`src/rtl/shift_pkg.sv`:
```
// Shared encodings and per-stage control payload for the pipelined shift/rotate unit.
package shift_pkg;

   localparam int unsigned MODE_W = 3;

   localparam logic [MODE_W-1:0] SH_LSL = 3'b000;
   localparam logic [MODE_W-1:0] SH_LSR = 3'b001;
   localparam logic [MODE_W-1:0] SH_ASR = 3'b010;
   localparam logic [MODE_W-1:0] SH_ROR = 3'b011;
   localparam logic [MODE_W-1:0] SH_ROL = 3'b100;

   // Control fields that ride alongside the data through every stage.
   typedef struct packed {
      logic [MODE_W-1:0] mode;
      logic              sign;
      logic              sat;
      logic              err;
   } shift_ctrl_t;

endpackage

```
`src/rtl/shift_stage.sv`:
```
// One barrel layer (shift by DIST when its amount bit is set) plus its pipeline register.
module shift_stage
   import shift_pkg::*;
#(
   parameter int unsigned WIDTH = 8,
   parameter int unsigned DIST  = 1
) (
   input  logic                     i_clk,
   input  logic                     i_rst_n,
   input  logic                     i_valid,
   input  logic [WIDTH-1:0]         i_data,
   input  logic [$clog2(WIDTH)-1:0] i_amt,
   input  shift_ctrl_t              i_ctrl,
   input  logic                     i_ready,
   output logic                     o_valid,
   output logic [WIDTH-1:0]         o_data,
   output logic [$clog2(WIDTH)-1:0] o_amt,
   output shift_ctrl_t              o_ctrl
);

   localparam int unsigned      L    = $clog2(WIDTH);
   localparam int unsigned      BIT  = $clog2(DIST);
   localparam bit               LAST = (DIST == WIDTH / 2);
   localparam logic [WIDTH-1:0] ONES = '1;

   logic             r_valid;
   logic [WIDTH-1:0] r_data;
   logic [L-1:0]     r_amt;
   shift_ctrl_t      r_ctrl;

   logic [WIDTH-1:0] w_shr;
   logic [WIDTH-1:0] w_layer;
   logic [WIDTH-1:0] w_next;
   logic             w_load;

   // Layer shift; the last layer also folds in saturation for out-of-range amounts.
   always_comb begin
      w_shr   = i_data >> DIST;
      w_layer = i_data;
      if (i_amt[BIT]) begin
         case (i_ctrl.mode)
            SH_LSL:  w_layer = i_data << DIST;
            SH_LSR:  w_layer = w_shr;
            SH_ASR:  w_layer = w_shr | (i_ctrl.sign ? ~(ONES >> DIST) : '0);
            SH_ROR:  w_layer = w_shr | (i_data << (WIDTH - DIST));
            default: w_layer = i_data;
         endcase
      end
      w_next = w_layer;
      if (LAST && i_ctrl.sat) begin
         w_next = {WIDTH{i_ctrl.sign && (i_ctrl.mode == SH_ASR)}};
      end
   end

   // Accept when empty or when the downstream side takes our current op.
   assign w_load = !r_valid || i_ready;

   always_ff @(posedge i_clk or negedge i_rst_n) begin
      if (!i_rst_n) begin
         r_valid <= 1'b0;
         r_data  <= '0;
         r_amt   <= '0;
         r_ctrl  <= '0;
      end else if (w_load) begin
         r_valid <= i_valid;
         if (i_valid) begin
            r_data <= w_next;
            r_amt  <= i_amt;
            r_ctrl <= i_ctrl;
         end
      end
   end

   assign o_valid = r_valid;
   assign o_data  = r_data;
   assign o_amt   = r_amt;
   assign o_ctrl  = r_ctrl;

endmodule

```
`src/rtl/pipelined_shifter.sv`:
```
// Fully pipelined LSL/LSR/ASR/ROR/ROL unit: one register per barrel layer, valid/ready on both sides.
module pipelined_shifter
   import shift_pkg::*;
#(
   parameter int unsigned WIDTH = 8,
   parameter int unsigned AMT_W = 8
) (
   input  logic              CLK,
   input  logic              RESET_N,
   input  logic              IN_VALID,
   output logic              IN_READY,
   input  logic [WIDTH-1:0]  IN_DATA,
   input  logic [AMT_W-1:0]  IN_AMT,
   input  logic [MODE_W-1:0] IN_MODE,
   output logic              OUT_VALID,
   input  logic              OUT_READY,
   output logic [WIDTH-1:0]  OUT_DATA,
   output logic              OUT_ERR
);

   localparam int unsigned L = $clog2(WIDTH);

   logic             w_stg_valid [L];
   logic [WIDTH-1:0] w_stg_data  [L];
   logic [L-1:0]     w_stg_amt   [L];
   shift_ctrl_t      w_stg_ctrl  [L];
   logic [L:0]       w_ready;

   logic [L-1:0]     w_dec_amt;
   shift_ctrl_t      w_dec_ctrl;
   logic             w_unused_ok;

   // Input decode: ROL becomes ROR by the complementary amount; illegal modes pass data through.
   always_comb begin
      w_dec_ctrl      = '0;
      w_dec_ctrl.mode = IN_MODE;
      w_dec_ctrl.sign = IN_DATA[WIDTH-1];
      w_dec_amt       = IN_AMT[L-1:0];
      case (IN_MODE)
         SH_LSL, SH_LSR, SH_ASR: w_dec_ctrl.sat = (IN_AMT >= AMT_W'(WIDTH));
         SH_ROR:                 w_dec_ctrl.sat = 1'b0;
         SH_ROL: begin
            w_dec_ctrl.mode = SH_ROR;
            w_dec_amt       = L'(0) - IN_AMT[L-1:0];
         end
         default: begin
            w_dec_ctrl.err = 1'b1;
            w_dec_amt      = '0;
         end
      endcase
   end

   // Ready ripples back from the consumer through every stage (no skid buffer).
   always_comb begin
      w_ready    = '0;
      w_ready[L] = OUT_READY;
      for (int k = int'(L) - 1; k >= 0; k--) begin
         w_ready[k] = !w_stg_valid[k] || w_ready[k+1];
      end
   end

   for (genvar k = 0; k < L; k++) begin : g_stage
      logic             w_in_valid;
      logic [WIDTH-1:0] w_in_data;
      logic [L-1:0]     w_in_amt;
      shift_ctrl_t      w_in_ctrl;

      if (k == 0) begin : g_first
         assign w_in_valid = IN_VALID;
         assign w_in_data  = IN_DATA;
         assign w_in_amt   = w_dec_amt;
         assign w_in_ctrl  = w_dec_ctrl;
      end else begin : g_chain
         assign w_in_valid = w_stg_valid[k-1];
         assign w_in_data  = w_stg_data[k-1];
         assign w_in_amt   = w_stg_amt[k-1];
         assign w_in_ctrl  = w_stg_ctrl[k-1];
      end

      shift_stage #(
         .WIDTH (WIDTH),
         .DIST  (1 << k)
      ) u_stage (
         .i_clk   (CLK),
         .i_rst_n (RESET_N),
         .i_valid (w_in_valid),
         .i_data  (w_in_data),
         .i_amt   (w_in_amt),
         .i_ctrl  (w_in_ctrl),
         .i_ready (w_ready[k+1]),
         .o_valid (w_stg_valid[k]),
         .o_data  (w_stg_data[k]),
         .o_amt   (w_stg_amt[k]),
         .o_ctrl  (w_stg_ctrl[k])
      );
   end

   assign IN_READY  = w_ready[0];
   assign OUT_VALID = w_stg_valid[L-1];
   assign OUT_DATA  = w_stg_data[L-1];
   assign OUT_ERR   = w_stg_ctrl[L-1].err;

   assign w_unused_ok = ^{w_stg_amt[L-1], w_stg_ctrl[L-1].mode,
                          w_stg_ctrl[L-1].sign, w_stg_ctrl[L-1].sat};

endmodule

```
`config.mk`:
```
export PLATFORM = asap7
export DESIGN_NAME = pipelined_shifter
export DESIGN_NICKNAME = d
export VERILOG_FILES = /design/src/rtl/shift_pkg.sv /design/src/rtl/shift_stage.sv /design/src/rtl/pipelined_shifter.sv
export SDC_FILE = /design/constraint.sdc
export NUM_CORES = 1
export LEC_CHECK = 0
export ABC_AREA = 1
export BUFFER_PORTS_ARGS = -buffer_cell BUFx4_ASAP7_75t_R
export CAP_MARGIN = 5
export CORE_MARGIN = 1
export CORE_UTILIZATION = 55
export CORNER = TC
export CTS_BUF_LIST = BUFx4_ASAP7_75t_R BUFx8_ASAP7_75t_R
export DETAILED_ROUTE_END_ITERATION = 8
export PLACE_DENSITY = 0.8
export SYNTH_ARGS = -nofsm -noshare
export SYNTH_HDL_FRONTEND = slang
export SYNTH_SLANG_ARGS = --single-unit
```
`constraint.sdc`:
```
# times in ps, capacitances in fF
create_clock -name CLK -period 237 [get_ports CLK]
set_clock_uncertainty 20 [all_clocks]
set_input_delay 23.7 -clock CLK [delete_from_list [all_inputs] [get_ports CLK]]
set_output_delay 23.7 -clock CLK [all_outputs]
set_load 1 [all_outputs]
```
==> impl_metrics.toml <==
[placement]
post-place-ws_ps = -7.31
hpwl_um = 544
portBuffers = 33
place.gp.congestion = 0.573
place_area_um2 = 48.4

[critical_path]
path_class = "reg2out"
end_kind = "output port"
path_cells = "INVx1 > BUFx3 > NAND2x2 > BUFx6f"
crit_required_ps = 193
crit_family = "buffers and inverters"
start_kind = "flip-flop"
r2r_slack_ps = -20
cp_slowest_cell = "DFFASRHQNx1"
path_buf_inv = 3
worstPathMaxFanout = 4
arrival_ps = 215
cp_slowest_stage_delay_ps = 66

[synthesis]
synth_top_area_cell = "DFFASRHQNx1"
ys_types = 27
synth_area_leaders = "DFFASRHQNx1 38%, NAND2x1 10%, AOI21x1 8.0%, OAI21x1 8.0%, NOR2x1 5.4%"
synth_top_cells_by_count = "48 x NAND2x1, 44 x INVx1, 41 x DFFASRHQNx1"
syn_avg_cell_area_um2 = 0.131
synth_most_common_cell = "NAND2x1"
ys.flop_type = "DFFASRHQNx1"
synth-seq-area-share_pct = 38.3
synth_top_area_share_pct = 38.3
ys_async_sr_fraction_pct = 100
ys_seq_elements = 41
yosys_warnings = 1
synth_area_um2 = 40.6
syn-instance-count = 310

[route]
drtIter0Drc = 16
viasPerCell = 5.87
ant_nets = 0
drc = 0
drt-wirelength-per-cell_um = 1.47
dr.pass1.iters = 2
num_vias = 2948
drt_wl_total_um = 740

[die]
die-height_um = 10.6
die_w_um = 10.6
dieArea_um2 = 112
pin_count = 34
rows = 31
core_um2 = 71.4
initial_core_util_pct = 56.8

[cells_and_area]
fin_nets = 462
syn2layout_area_growth_pct = 32.5
diodes = 0
fin_util_pct = 75.3
design_area_um2 = 53.8
layout-drive-gt1-share_pct = 33.9

[min_path]
hold_path.class = "in2reg"

[pwr]
irDropWorstVdd_mv = 4.40
powerDensity_mw_per_mm2 = 14100
p_leak_nw = 37.3

[global_route]
grt_use_total_pct = 8.10
grt_pass1_vias = 2804
grt_max_degree = 42
overflow = 0
grt_pass1_wl_mm = 1.20

[sta]
relSlewSlack_pct = 44.1
finalSetupViolCount = 30
layout_setup_ws_ps = -21.5
fin_crit_sh_pct = 109
worst_slew_pin_slew_ps = 179
max_freq_mhz = 3870
min_period_ps = 258
maxSlewViolCount = 0
finalHoldViolCount = 0
rsz0062_at_grt = "yes"
whs_ps = 0.910

[job]
drv_cap = 0

[clocking]
clockBufferDepth = 2
cts_sinks = 41
clkTransAtPathRegs_ps = 24
htree_levels = 2
tritoncts = "built"
root_buffer = "BUFx4"
numCtsBuffers = 5
insertion_delay_ps = 56

[status]
violations = "setup timing"
status = "finished with violations"
## final timing paths
check | from | end | cells past startpoint
worst max-delay path | g_stage[0].u_stage.o_valid | IN_READY | 4
worst min-delay path | IN_MODE[0] | g_stage[0].u_stage.o_ctrl[3] | 3
worst max register to register | g_stage[2].u_stage.o_valid | g_stage[0].u_stage.o_ctrl[0] | 7
worst min register to register | g_stage[2].u_stage.o_ctrl[0] | g_stage[2].u_stage.o_ctrl[0] | 2
max in group asynchronous | RESET_N | g_stage[0].u_stage.o_ctrl[4] | 3
min in group asynchronous | RESET_N | g_stage[1].u_stage.o_valid | 3
## what timing repair did
action	CTS	global route
hold buffers	25	0
resized for setup	9	20
cloned	1	3
hold endpoints to repair	56	0
setup buffers	2	11
pin swaps	4	10
endpoints found under the setup margin	10	29
## per-stage QoR
step                setup TNS (ps)  std cells  power (mW)
global placement             -4.33        452       0.593
floorplan                   -0.932        350       0.518
CTS                           -172        488       0.739
global route                  -610        502       0.787
detailed placement           -25.5        452       0.599
finish                        -402        502       0.759
## final cells by class
type                            instances  area (um2)
Multi-Input combinational cell        207        22.3
Sequential cell                        41        15.5
Fill cell                             365        17.7
Clock inverter                          1      0.0583
Timing Repair Buffer                   95        9.05
Inverter                               48        2.30
Clock buffer                            7       0.860
Tie cell                               41        1.79
Tap cell                               62        1.81
## logic make-up (layout without fill, tap and decap cells)
logic type,count (synthesis),in the layout,synth area share (%)
AO/OA/AOI/OAI,89,89,24.7
XOR/XNOR,2,2,0.791
buffers and inverters,62,151,8.62
flip-flops,41,41,38.3
other,1,41,0.108
AND/OR/NAND/NOR,115,116,27.5
## tightest hold or removal path: stages
cell and delay (ps):
BUFx4 26, AO21x1 20, OA21x2 23
## placed cells by master (no fill, tap or decap), types with 12 or more instances in the layout
cell and count:
NOR2x1 21, BUFx3 27, BUFx4 37, AO21x1 21, BUFx2 25, NOR3x1 12, AOI21x1 28, OAI21x1 28
NAND2x1 43, TIEHIx1 41, AND2x2 16, DFFASRHQNx1 41, INVx1 41
## power breakdown
| part | internal (mW) | total [mW] | switching, mW | leakage, nW |
|---|---|---|---|---|
| combinational | 0.163 | 0.340 | 0.177 | 28.8 |
| sequential | 0.245 | 0.287 | 0.0416 | 7.35 |
| clock | 0.0674 | 0.133 | 0.0653 | 1.13 |
## layer usage
layer,part of all wire [%],global-route usage [%],vias to the layer above,wire length (um)
M1,-,-,1201,-
M6,0,0,0,0
M2,32,15.2,1607,236
M5,2.6,1.89,0,19
M4,7.8,2.14,12,58
M3,58,19.6,128,426
M7,0,0,-,0
## sequential cells by signal, indices dropped and copies added, names as in the netlist
register / count
g_stage.u_stage.o_data: 24
g_stage.u_stage.o_valid: 3
g_stage.u_stage.o_amt: 3
g_stage.u_stage.o_ctrl: 11
Note: power is estimated with default switching activity, not from simulation.
